[config.mk]
export PLATFORM = ihp-sg13g2
export DESIGN_NAME = prog_sequencer
export DESIGN_NICKNAME = d
export VERILOG_FILES = /design/src/rtl/prog_sequencer_pkg.sv /design/src/rtl/prog_sequencer_mem.sv /design/src/rtl/prog_sequencer.sv
export SDC_FILE = /design/constraint.sdc
export NUM_CORES = 1
export LEC_CHECK = 0
export BUFFER_PORTS_ARGS = -buffer_cell sg13g2_buf_2
export CAP_MARGIN = 30
export CORE_UTILIZATION = 45
export DETAILED_ROUTE_END_ITERATION = 10
export PLACE_DENSITY_LB_ADDON = 0.05
export SLEW_MARGIN = 40
export SYNTH_ARGS = -nofsm -noshare
export SYNTH_HDL_FRONTEND = slang
export SYNTH_SLANG_ARGS = --single-unit
[constraint.sdc]
create_clock -name clk -period 3.57 [get_ports clk]
set_input_delay 0.357 -clock clk [delete_from_list [all_inputs] [get_ports clk]]
set_output_delay 0.357 -clock clk [all_outputs]
set_load 0.03 [all_outputs]
[src/rtl/prog_sequencer_pkg.sv]
// Shared definitions for the program sequencer: instruction layout, ALU opcodes,
// and the sequencer state encoding.
package prog_sequencer_pkg;

    // Instruction word {op[2:0], rd[3:0], rs[3:0], rt[3:0]}
    localparam int unsigned INSTR_W = 15;
    localparam int unsigned OP_W    = 3;
    localparam int unsigned REG_W   = 4;
    localparam int unsigned OP_LSB  = 12;
    localparam int unsigned RD_LSB  = 8;
    localparam int unsigned RS_LSB  = 4;
    localparam int unsigned RT_LSB  = 0;

    // ALU opcodes understood by the master
    localparam logic [OP_W-1:0] OP_ADD = 3'd0;
    localparam logic [OP_W-1:0] OP_SUB = 3'd1;
    localparam logic [OP_W-1:0] OP_AND = 3'd2;
    localparam logic [OP_W-1:0] OP_OR  = 3'd3;
    localparam logic [OP_W-1:0] OP_XOR = 3'd4;
    localparam logic [OP_W-1:0] OP_SL  = 3'd5;
    localparam logic [OP_W-1:0] OP_SR  = 3'd6;
    localparam logic [OP_W-1:0] OP_SLT = 3'd7;

    // Sequencer states; explicit values keep the legacy 3-bit encoding
    typedef enum logic [2:0] {
        ST_IDLE      = 3'd0,
        ST_SETUP     = 3'd1,
        ST_PULSE     = 3'd2,
        ST_SETTLE_LO = 3'd3,
        ST_SETTLE_HI = 3'd4,
        ST_EMIT      = 3'd5,
        ST_DONE      = 3'd6
    } seq_state_e;

    // Assemble an instruction word from its fields
    function automatic logic [INSTR_W-1:0] make_instr(
        input logic [OP_W-1:0]  op,
        input logic [REG_W-1:0] rd,
        input logic [REG_W-1:0] rs,
        input logic [REG_W-1:0] rt
    );
        return {op, rd, rs, rt};
    endfunction

endpackage

[src/rtl/prog_sequencer_mem.sv]
// Program memory for the sequencer: one synchronous write port, one asynchronous
// read port. Contents are deliberately not reset so a program survives a reset.
module seq_prog_mem
    import prog_sequencer_pkg::*;
#(
    parameter int unsigned DEPTH = 16,
    localparam int unsigned AW   = $clog2(DEPTH)
) (
    input  logic               clk,
    input  logic               we_i,
    input  logic [AW-1:0]      waddr_i,
    input  logic [INSTR_W-1:0] wdata_i,
    input  logic [AW-1:0]      raddr_i,
    output logic [INSTR_W-1:0] rdata_o
);

    logic [INSTR_W-1:0] mem_q [DEPTH];

    // Write port: store the instruction word on the strobe
    always_ff @(posedge clk) begin
        if (we_i) begin
            mem_q[waddr_i] <= wdata_i;
        end
    end

    assign rdata_o = mem_q[raddr_i];

endmodule

[src/rtl/prog_sequencer.sv]
// Replays a loaded program onto the master's sw/btn_exec interface, reads the
// 32-bit result back through led in two halves and offers it on a valid/ready port.
module prog_sequencer
    import prog_sequencer_pkg::*;
#(
    parameter int unsigned PROG_DEPTH = 16,
    parameter int unsigned SETUP_CYC  = 4,
    parameter int unsigned PULSE_CYC  = 2,
    parameter int unsigned SETTLE_CYC = 4,
    localparam int unsigned AW        = $clog2(PROG_DEPTH)
) (
    input  logic               clk,
    input  logic               btn_reset_n,
    input  logic               prog_we,
    input  logic [AW-1:0]      prog_addr,
    input  logic [INSTR_W-1:0] prog_data,
    input  logic [AW:0]        prog_len,
    input  logic               start,
    output logic [15:0]        sw,
    output logic               btn_exec,
    input  logic [15:0]        led,
    output logic               res_valid,
    input  logic               res_ready,
    output logic [31:0]        res_data,
    output logic [AW-1:0]      res_idx,
    output logic               busy,
    output logic               done
);

    localparam int unsigned      CNT_W     = 16;
    localparam logic [CNT_W-1:0] SETUP_LD  = CNT_W'(SETUP_CYC - 1);
    localparam logic [CNT_W-1:0] PULSE_LD  = CNT_W'(PULSE_CYC - 1);
    localparam logic [CNT_W-1:0] SETTLE_LD = CNT_W'(SETTLE_CYC - 1);
    localparam logic [AW:0]      DEPTH_L   = (AW+1)'(PROG_DEPTH);

    seq_state_e         state_q, state_d;
    logic [CNT_W-1:0]   cnt_q, cnt_d;
    logic [AW-1:0]      idx_q, idx_d;
    logic [AW:0]        len_q, len_d;
    logic [15:0]        lo_q, lo_d;
    logic [15:0]        sw_q, sw_d;
    logic               btn_q, btn_d;
    logic               res_valid_q, res_valid_d;
    logic [31:0]        res_data_q, res_data_d;
    logic [AW-1:0]      res_idx_q, res_idx_d;
    logic               busy_q, busy_d;
    logic               done_q, done_d;

    logic [AW:0]        len_sat;
    logic [AW:0]        idx_inc;
    logic [AW-1:0]      mem_raddr;
    logic [INSTR_W-1:0] mem_rdata;
    logic               mem_we;

    // Program memory; writes are only honoured while no run is in progress
    assign mem_we = prog_we && !busy_q;

    seq_prog_mem #(
        .DEPTH (PROG_DEPTH)
    ) u_mem (
        .clk     (clk),
        .we_i    (mem_we),
        .waddr_i (prog_addr),
        .wdata_i (prog_data),
        .raddr_i (mem_raddr),
        .rdata_o (mem_rdata)
    );

    // Length clamp and read-address selection (entry 0 on start, idx+1 when advancing)
    always_comb begin
        len_sat   = (prog_len > DEPTH_L) ? DEPTH_L : prog_len;
        idx_inc   = {1'b0, idx_q} + (AW+1)'(1);
        mem_raddr = (state_q == ST_EMIT) ? idx_inc[AW-1:0] : '0;
    end

    // Next-state logic: FSM, shared timing counter, index and result registers
    always_comb begin
        state_d     = state_q;
        cnt_d       = cnt_q;
        idx_d       = idx_q;
        len_d       = len_q;
        lo_d        = lo_q;
        sw_d        = sw_q;
        btn_d       = btn_q;
        res_valid_d = res_valid_q;
        res_data_d  = res_data_q;
        res_idx_d   = res_idx_q;
        busy_d      = busy_q;
        done_d      = done_q;

        case (state_q)
            ST_IDLE, ST_DONE: begin
                if (start) begin
                    len_d  = len_sat;
                    idx_d  = '0;
                    done_d = 1'b0;
                    if (len_sat == '0) begin
                        // Empty program: finish straight away without touching the master
                        state_d = ST_DONE;
                        done_d  = 1'b1;
                        busy_d  = 1'b0;
                    end else begin
                        busy_d  = 1'b1;
                        sw_d    = {1'b0, mem_rdata};
                        cnt_d   = SETUP_LD;
                        state_d = ST_SETUP;
                    end
                end
            end
            ST_SETUP: begin
                if (cnt_q == '0) begin
                    btn_d   = 1'b1;
                    cnt_d   = PULSE_LD;
                    state_d = ST_PULSE;
                end else begin
                    cnt_d = cnt_q - CNT_W'(1);
                end
            end
            ST_PULSE: begin
                if (cnt_q == '0) begin
                    btn_d   = 1'b0;
                    cnt_d   = SETTLE_LD;
                    state_d = ST_SETTLE_LO;
                end else begin
                    cnt_d = cnt_q - CNT_W'(1);
                end
            end
            ST_SETTLE_LO: begin
                if (cnt_q == '0) begin
                    lo_d    = led;
                    sw_d    = {1'b1, sw_q[14:0]};
                    cnt_d   = SETTLE_LD;
                    state_d = ST_SETTLE_HI;
                end else begin
                    cnt_d = cnt_q - CNT_W'(1);
                end
            end
            ST_SETTLE_HI: begin
                if (cnt_q == '0) begin
                    res_data_d  = {led, lo_q};
                    res_idx_d   = idx_q;
                    res_valid_d = 1'b1;
                    state_d     = ST_EMIT;
                end else begin
                    cnt_d = cnt_q - CNT_W'(1);
                end
            end
            ST_EMIT: begin
                if (res_ready) begin
                    res_valid_d = 1'b0;
                    if (idx_inc == len_q) begin
                        busy_d  = 1'b0;
                        done_d  = 1'b1;
                        state_d = ST_DONE;
                    end else begin
                        idx_d   = idx_inc[AW-1:0];
                        sw_d    = {1'b0, mem_rdata};
                        cnt_d   = SETUP_LD;
                        state_d = ST_SETUP;
                    end
                end
            end
            default: begin
                state_d = ST_IDLE;
            end
        endcase
    end

    // State and output registers with asynchronous active-low reset
    always_ff @(posedge clk or negedge btn_reset_n) begin
        if (!btn_reset_n) begin
            state_q     <= ST_IDLE;
            cnt_q       <= '0;
            idx_q       <= '0;
            len_q       <= '0;
            lo_q        <= '0;
            sw_q        <= '0;
            btn_q       <= 1'b0;
            res_valid_q <= 1'b0;
            res_data_q  <= '0;
            res_idx_q   <= '0;
            busy_q      <= 1'b0;
            done_q      <= 1'b0;
        end else begin
            state_q     <= state_d;
            cnt_q       <= cnt_d;
            idx_q       <= idx_d;
            len_q       <= len_d;
            lo_q        <= lo_d;
            sw_q        <= sw_d;
            btn_q       <= btn_d;
            res_valid_q <= res_valid_d;
            res_data_q  <= res_data_d;
            res_idx_q   <= res_idx_d;
            busy_q      <= busy_d;
            done_q      <= done_d;
        end
    end

    assign sw        = sw_q;
    assign btn_exec  = btn_q;
    assign res_valid = res_valid_q;
    assign res_data  = res_data_q;
    assign res_idx   = res_idx_q;
    assign busy      = busy_q;
    assign done      = done_q;

endmodule

==> results.ini, run 1 <==
[outcome]
status = finished clean

[yosys]
synth_top_cell_area_share = 0.560
ys_ff_latch = 340
netlist-cell-type-count = 37
synth_top_cells_by_area = dfrbpq_1, mux2_1, o21ai_1, mux4_1, buf_1
syn-mean-instance-area_sq_um = 22.1
ys_warn_count = 1
syn_inst = 1347
yosysTopAreaCell = dfrbpq_1
synth_most_common_cell = mux2_1
syn-cell-area_sq_um = 29700
dominantRegCellSynth = dfrbpq_1
ys_top_cells_by_count = mux2_1, dfrbpq_1, o21ai_1
ys_seq_area_frac = 0.560

[sta]
drv_fanout = 0
period_share = 0.623
worst_slew_pin_slew_ns = 1.13
fin_skew_ns = 0.0108
finalSetupTns_ns = 0
min_period_ns = 2.22
hold_violations = 0
slew_viol_final = 0
relSlewSlack = 0.550
rsz0062_at_grt = false
fmax_ghz = 0.449
setup_violations = 0

[detailed_routing]
wl_metal3_um = 29000
wl_per_cell_um = 35.4
drcViolationCount = 0
vias = 11000
drtIter0Drc = 666
drt_wl_total_um = 62400
wl_metal2_um = 32100
route.metal4.wl_um = 1250
firstDrtPassIters = 5
vias_per_cell = 6.22
ant_nets = 0

[cts]
cts_resized = 0
cts_tree = done
clockRootBuffer = buf_8
cts.htree.levels = 3
cts_made_buffers = 52
worstSkewPairLatency_ns = 0.33
clockBufferDepth = 3
post-cts-setup-buffers = 0
path_clk_slew_ns = 0.03
cts_sinks = 340
cts_hold_buf = 0

[critical_path]
endpoint_kind = flip-flop
worstSetupStartpointType = flip-flop
critPathRequiredTime_ns = 3.79
critPathArrivalTime_ns = 2.44
critPathKind = reg -> reg
cp_max_fo = 8

[power]
internal_power_uw = 10500
p_clk_frac = 0.250
p_sw_frac = 0.202
power_density_nw_per_um2 = 381
p_seq_frac = 0.583
p_comb_frac = 0.167
p_total_uw = 13100
ir_worst_vdd_v = 0.00414
p_sw_uw = 2660
p_leak_uw = 2.12

[min_path]
min_path_type = in -> reg

[global_routing]
gr-total-overflow = 0
grt_pass1_vias = 11900
grt_first_pass_wirelength_um = 92900
antenna_found_initial = 0
grtUsageTotal = 0.0959
grt_max_degree = 9

[floorplan]
die_area_sq_um = 85300
die_w_um = 292
row_count = 67
initial_core_util = 0.458
dieHeight_um = 292
core_area_sq_um = 64900
taps = 0
pin_count = 101

[final_layout]
area_growth_syn_to_layout_pct = 16.1
postLayoutCoreUtil = 0.532
antenna_cells = 0
nNetsFinal = 1803
layout-drive-gt1-share = 0.108

[placement]
gp_congestion = 0.458
hpwl_um = 46500
portBuffers = 100

[flow_run]
cap_viol_max_count = 0

-- stage by stage --
stage,std cells,cell area (sq um),hold WS [ns],setup WS (ns)
floorplan,1586,31500,0.254,2.11
global placement,1704,32100,0.267,1.39
detailed placement,1704,32100,0.273,1.36
CTS,1762,34500,0.150,1.39
global route,1762,34500,0.151,1.13
finish,1762,34500,0.188,1.35
-- routing by layer --
metal / track usage / up-vias / part of all wire
Metal2: 0.228 / 5169 / 0.51
Metal3: 0.160 / 161 / 0.47
Metal4: 0.00160 / 2 / 0.020
Metal1: - / 5626 / -
Metal5: 0 / - / 0.00022
-- placed cells by master (no fill, tap or decap), types with 21 or more instances in the layout --
cell type / n
nor3_1: 21
a21oi_1: 32
nor2_1: 55
buf_2: 104
buf_16: 48
nand3_1: 27
o21ai_1: 121
buf_1: 138
inv_1: 25
mux2_1: 345
or2_1: 23
dfrbpq_1: 340
nand2_1: 58
tiehi: 240
-- critical path, stage by stage, from the launching register on --
cell,delay [ns]
dfrbpq_1,0.22
buf_1,0.21
nand3_1,0.15
xnor2_1,0.38
and2_1,0.29
buf_1,0.24
buf_1,0.25
o21ai_1,0.13
o21ai_1,0.13
mux2_1,0.11
-- cell type report --
class / instances / area, sq um
Sequential cell: 340 / 16700
Timing Repair Buffer: 242 / 1950
Clock buffer: 57 / 2390
Clock inverter: 1 / 10.9
Inverter: 26 / 143
Multi-Input combinational cell: 856 / 11600
Tie cell: 240 / 1740
Fill cell: 3462 / 30400
-- power by group through the flow --
stage               Combinational [uW]  Clock (uW)  Sequential [uW]
floorplan                         1710           0             7600
global placement                  2150           0             7700
detailed placement                2190           0             7720
CTS                               2200        3300             7680
global route                      2430        3450             7780
finish                            2190        3280             7660
-- state kept, by name, summed over array words and instances (netlist names) --
| register | cells |
|---|---|
| cnt_q | 16 |
| u_mem.mem_q | 240 |
| res_idx | 4 |
| state_q | 3 |
| sw | 16 |
| lo_q | 16 |
| res_data | 32 |
| len_q | 5 |
| idx_q | 4 |
| btn_exec | 1 |
| res_valid | 1 |
| done | 1 |
| busy | 1 |
-- final timing paths --
path / start / endpoint / slack, ns / depth (start not counted)
max in group asynchronous: btn_reset_n / lo_q[0]$_DFFE_PN0P_ / 2.29 / 5
worst max register to register: idx_q[0]$_DFFE_PN0P_ / sw[3]$_DFFE_PN0P_ / 1.35 / 9
min in group asynchronous: btn_reset_n / len_q[1]$_DFFE_PN0P_ / 0.28 / 1
worst min register to register: cnt_q[15]$_DFFE_PN0P_ / cnt_q[15]$_DFFE_PN0P_ / 0.28 / 1
worst min-delay path: res_ready / res_valid$_DFFE_PN0P_ / 0.19 / 2
worst max-delay path: idx_q[0]$_DFFE_PN0P_ / sw[3]$_DFFE_PN0P_ / 1.35 / 9
-- cell families (layout without fill, tap and decap cells) --
family | Yosys count | after routing | share of synthesized area
AOI/OAI and AO/OA | 189 | 189 | 0.0614
xor gates and xnor gates | 10 | 10 | 0.00488
buffers and inverters | 150 | 326 | 0.0485
DFF | 340 | 340 | 0.560
muxes | 363 | 363 | 0.234
other | 1 | 240 | 0.000244
and+or+nand+nor | 294 | 294 | 0.0911
(Power assumes the default switching activity.)
==> run 2: changes to the inputs <==
Clock period 3.57 ns to 2 ns, I/O delays scaled along.
==> run 2 against run 1 <==
Against the previous run: non-clock buffer count grew 37; sequential share of layout area decreased by 0.71 points; first-iteration DRC count shrank 5.3%; global-route usage up 0.11 points; critical endpoint is now sw[14]$_DFFE_PN0P_; core utilization rose by 0.79 points; routed wire length is 2.0% higher; via count increased by 0.86%; worst setup slack got worse by 1.2 ns.
==> results.ini, run 2 (synthesis results as in run 1) <==
[cts]
post-cts-setup-buffers = 0
cts_hold_buf = 1
clockRootBuffer = buf_8
clockBufferDepth = 3
cts_tree = done
cts_sinks = 340
cts.htree.levels = 3
cts_resized = 0
worstSkewPairLatency_ns = 0.33
cts_made_buffers = 52
path_clk_slew_ns = 0.03

[power]
power_density_nw_per_um2 = 671
ir_worst_vdd_v = 0.00644
p_leak_uw = 2.09

[critical_path]
critPathKind = reg -> reg
critPathArrivalTime_ns = 2.03
critPathRequiredTime_ns = 2.22
endpoint_kind = flip-flop
worstSetupStartpointType = flip-flop
cp_max_fo = 8

[sta]
rsz0062_at_grt = false
fin_skew_ns = 0.00633
hold_ws_ns = 0.0635
period_share = 0.905
slew_viol_final = 0
finalSetupTns_ns = 0
min_period_ns = 1.81
fmax_ghz = 0.552
setup_violations = 0
drv_fanout = 0
relSlewSlack = 0.722
hold_violations = 0
worst_slew_pin_slew_ns = 0.697

[global_routing]
grt_max_degree = 9
grt_pass1_vias = 11900
gr-total-overflow = 0
grtUsageTotal = 0.0969
antenna_found_initial = 0
grt_first_pass_wirelength_um = 92900

[final_layout]
nNetsFinal = 1840
postLayoutCoreUtil = 0.540
final_common_cell = mux2_1
antenna_cells = 0
largest_reg_flops = 240
area_growth_syn_to_layout_pct = 17.8
final_cell_mix = mux2_1, dfrbpq_1, tiehi
layout-drive-gt1-share = 0.131
regMostFlops = u_mem.mem_q
fin_area_sq_um = 35000

[floorplan]
taps = 0
die_area_sq_um = 85300
initial_core_util = 0.458
dieHeight_um = 292
die_w_um = 292
row_count = 67
core_area_sq_um = 64900
pin_count = 101

[detailed_routing]
vias_per_cell = 6.14
wl_per_cell_um = 35.3
drcViolationCount = 0
firstDrtPassIters = 7
vias = 11100
drtIter0Drc = 631
ant_nets = 0
drt_wl_total_um = 63600

[placement]
placed_area_sq_um = 32600
gp_congestion = 0.468
portBuffers = 100
hpwl_um = 47300

[min_path]
min_path_type = in -> reg

[flow_run]
cap_viol_max_count = 0

[outcome]
status = finished clean

[run 2: changes by cell type in the layout (fill, tap and decap cells not counted)]
cell	delta
buf_2	+32
buf_8	+9
dlygate4sd3_1	+1
buf_1	-9
buf_4	+4
[run 2: worst paths after layout]
kind | from | to | slack [ns] | cells after the start
max | state_q[1]$_DFFE_PN0P_ | sw[14]$_DFFE_PN0P_ | 0.19 | 10
min | prog_len[3] | len_q[3]$_DFFE_PN0P_ | 0.06 | 3
max reg2reg | state_q[1]$_DFFE_PN0P_ | sw[14]$_DFFE_PN0P_ | 0.19 | 10
min reg2reg | cnt_q[15]$_DFFE_PN0P_ | cnt_q[15]$_DFFE_PN0P_ | 0.29 | 1
max in group asynchronous | btn_reset_n | res_data[4]$_DFFE_PN0P_ | 1.35 | 3
min in group asynchronous | btn_reset_n | sw[8]$_DFFE_PN0P_ | 0.17 | 1
[run 2: stage by stage]
stage / setup slack (ns) / power [uW] / cells
after global routing: 0.0384 / 24400 / 1799
after detailed placement: 0.180 / 17700 / 1740
final: 0.190 / 23500 / 1799
after floorplan: 0.564 / 16600 / 1586
after CTS: 0.174 / 23600 / 1799
after global placement: 0.176 / 17600 / 1740
[run 2: worst max-delay path: stages, from the launching register on]
cell	delay, ns
dfrbpq_1	0.25
nand3b_1	0.11
buf_2	0.15
buf_1	0.22
buf_1	0.22
buf_2	0.18
o21ai_1	0.08
nand4_1	0.06
nand3_1	0.08
a221oi_1	0.21
a21o_1	0.11
[run 2: area by class of cell]
cell class                 count  area, sq um
clock buffer                  57         2390
clock inverter                 1         10.9
fill                        3475        29900
inverter                      26          143
multi-input combinational    856        11600
sequential                   340        16700
tie                          240         1740
timing repair buffer         279         2460
[run 2: layer usage]
metal | routed length, um | track usage | vias up | part of all wire
Metal5 | 14 | 0 | - | 0.00022
Metal4 | 1140 | 0.00181 | 3 | 0.018
Metal3 | 29800 | 0.165 | 155 | 0.47
Metal2 | 32700 | 0.227 | 5187 | 0.51
Metal1 | - | - | 5707 | -
[run 2: where the power goes]
part / total (uW) / internal [uW] / switching [uW]
sequential: 13700 / 12800 / 927
combinational: 3960 / 2180 / 1780
clock: 5850 / 3800 / 2050
total: 23500 / 18700 / 4750
==> run 3: changes to the inputs <==
Clock period 2 ns to 2.1 ns, I/O delays scaled along.
==> run 3 against run 2 <==
Against the previous run: core utilization decreased by 0.15 points; critical endpoint is now lo_q[5]$_DFFE_PN0P_; highest routed layer is now Metal4; final cell count did not move; largest power group unchanged; critical path type unchanged; first-iteration DRC count is 1.4% lower.
==> results.ini, run 3 (synthesis results as in run 1) <==
[sta]
fmax_ghz = 0.561
setup_violations = 0
relSlewSlack = 0.774
fin_skew_ns = 0.00726
finalSetupTns_ns = 0
slew_viol_final = 0
worst_slew_pin_slew_ns = 0.566
min_period_ns = 1.78
hold_violations = 0
drv_fanout = 0
period_share = 0.849
hold_ws_ns = 0.0628
rsz0062_at_grt = false
fin_ws_ns = 0.317

[power]
p_comb_frac = 0.168
p_sw_uw = 4480
p_sw_frac = 0.201
p_clk_frac = 0.249
p_seq_frac = 0.583
internal_power_uw = 17800
ir_worst_vdd_v = 0.00656
p_leak_uw = 2.10
power_density_nw_per_um2 = 639

[cts]
cts_resized = 0
cts_sinks = 340
cts_tree = done
path_clk_slew_ns = 0.03
cts_made_buffers = 52
cts.htree.levels = 3
cts_hold_buf = 0
clockRootBuffer = buf_8
clockBufferDepth = 3
post-cts-setup-buffers = 0
worstSkewPairLatency_ns = 0.32

[critical_path]
cpMostUsedCell = nor4_2
reg2regPathDepth = 7
crit_chain = nor4_2, nand3_1, or2_1, nor4_2, buf_4, buf_1, mux2_1
crit_slowest_cell = buf_1
reg2reg_to = lo_q[5]$_DFFE_PN0P_
critPathArrivalTime_ns = 1.98
cpPeakStageDelay_ns = 0.25
critPathKind = reg -> reg
endpoint = lo_q[5]$_DFFE_PN0P_
critPathRequiredTime_ns = 2.30
endpoint_kind = flip-flop
crit_start = cnt_q[3]$_DFFE_PN0P_
cp_max_fo = 8
rrSetupSlack_ns = 0.32
worstSetupStartpointType = flip-flop
rr_startpoint = cnt_q[3]$_DFFE_PN0P_

[final_layout]
fin_area_sq_um = 34900
multi_input_area_sq_um = 11600
final_common_cell = mux2_1
nNetsFinal = 1840
regMostFlops = u_mem.mem_q
area_growth_syn_to_layout_pct = 17.5
antenna_cells = 0
final_cell_mix = mux2_1, dfrbpq_1, tiehi
nFillCells = 3453
seq_area_sq_um = 16700
layout-drive-gt1-share = 0.122
largest_reg_flops = 240

[placement]
portBuffers = 100
hpwl_um = 46500
placed_area_sq_um = 32500
post-place-ws_ns = 0.290
gp_congestion = 0.456

[detailed_routing]
firstDrtPassIters = 4
vias = 11000
drt_wl_total_um = 61300
wl_metal3_um = 28400
route.metal4.wl_um = 1350
ant_nets = 0
wl_metal2_um = 31600
vias_per_cell = 6.12
wl_per_cell_um = 34.1
drtIter0Drc = 622
drcViolationCount = 0

[floorplan]
row_count = 67
initial_core_util = 0.458
die_w_um = 292
core_area_sq_um = 64900
dieHeight_um = 292
pin_count = 101
taps = 0
die_area_sq_um = 85300

[outcome]
status = finished clean

[global_routing]
antenna_found_initial = 0
grt_max_degree = 9
gr-total-overflow = 0
grtUsageTotal = 0.0936
grt_first_pass_wirelength_um = 91000
grt_pass1_vias = 11800

[flow_run]
cap_viol_max_count = 0

[min_path]
min_path_type = in -> reg

run 3: layer usage:
metal / global-route usage / up-vias / part of all wire
Metal3: 0.156 / 145 / 0.46
Metal4: 0.00110 / 0 / 0.022
Metal5: 0 / - / 0
Metal2: 0.223 / 5154 / 0.51
Metal1: - / 5706 / -
run 3: how the worst min path moves through the flow:
| stage | startpoint | to | slack [ns] | cells after the start |
|---|---|---|---|---|
| after floorplan | cnt_q[15]$_DFFE_PN0P_ | cnt_q[15]$_DFFE_PN0P_ | 0.25 | 1 |
| after global placement | cnt_q[15]$_DFFE_PN0P_ | cnt_q[15]$_DFFE_PN0P_ | 0.27 | 1 |
| after detailed placement | cnt_q[15]$_DFFE_PN0P_ | cnt_q[15]$_DFFE_PN0P_ | 0.27 | 1 |
| after CTS | res_ready | res_valid$_DFFE_PN0P_ | 0.04 | 2 |
| after global routing | res_ready | res_valid$_DFFE_PN0P_ | 0.04 | 2 |
| final | res_ready | res_valid$_DFFE_PN0P_ | 0.06 | 2 |
run 3: cell type report:
cell class / instances / area share
repair buffers: 279 / 0.0675
tie cells: 240 / 0.0499
clock inverters: 1 / 0.000312
flip-flops and latches: 340 / 0.477
clock buffers: 57 / 0.0684
inverters: 26 / 0.00410
multi-input cells: 856 / 0.333
run 3: per-stage QoR:
| step | total power, uW | utilization | std cells |
|---|---|---|---|
| 2_1_floorplan | 15800 | - | 1586 |
| 3_3_place_gp | 16800 | 0.501 | 1741 |
| 3_5_place_dp | 16800 | 0.501 | 1741 |
| 4_1_cts | 22400 | 0.538 | 1799 |
| 5_1_grt | 23200 | 0.538 | 1799 |
| 6_report | 22300 | 0.538 | 1799 |
run 3: power groups by stage:
stage               Combinational (uW)  Clock [uW]  Sequential [uW]
finish                            3740        5560            13000
global route                      4130        5840            13200
CTS                               3750        5600            13000
floorplan                         2910           0            12900
global placement                  3680           0            13100
detailed placement                3720           0            13100
run 3: critical path: cells and delay by family, from the launching register on:
family                 cells  cell delay [ns]
AND/OR/NAND/NOR            4             0.81
buffers and inverters      2             0.43
flip-flops                 1             0.19
multiplexers               1             0.22
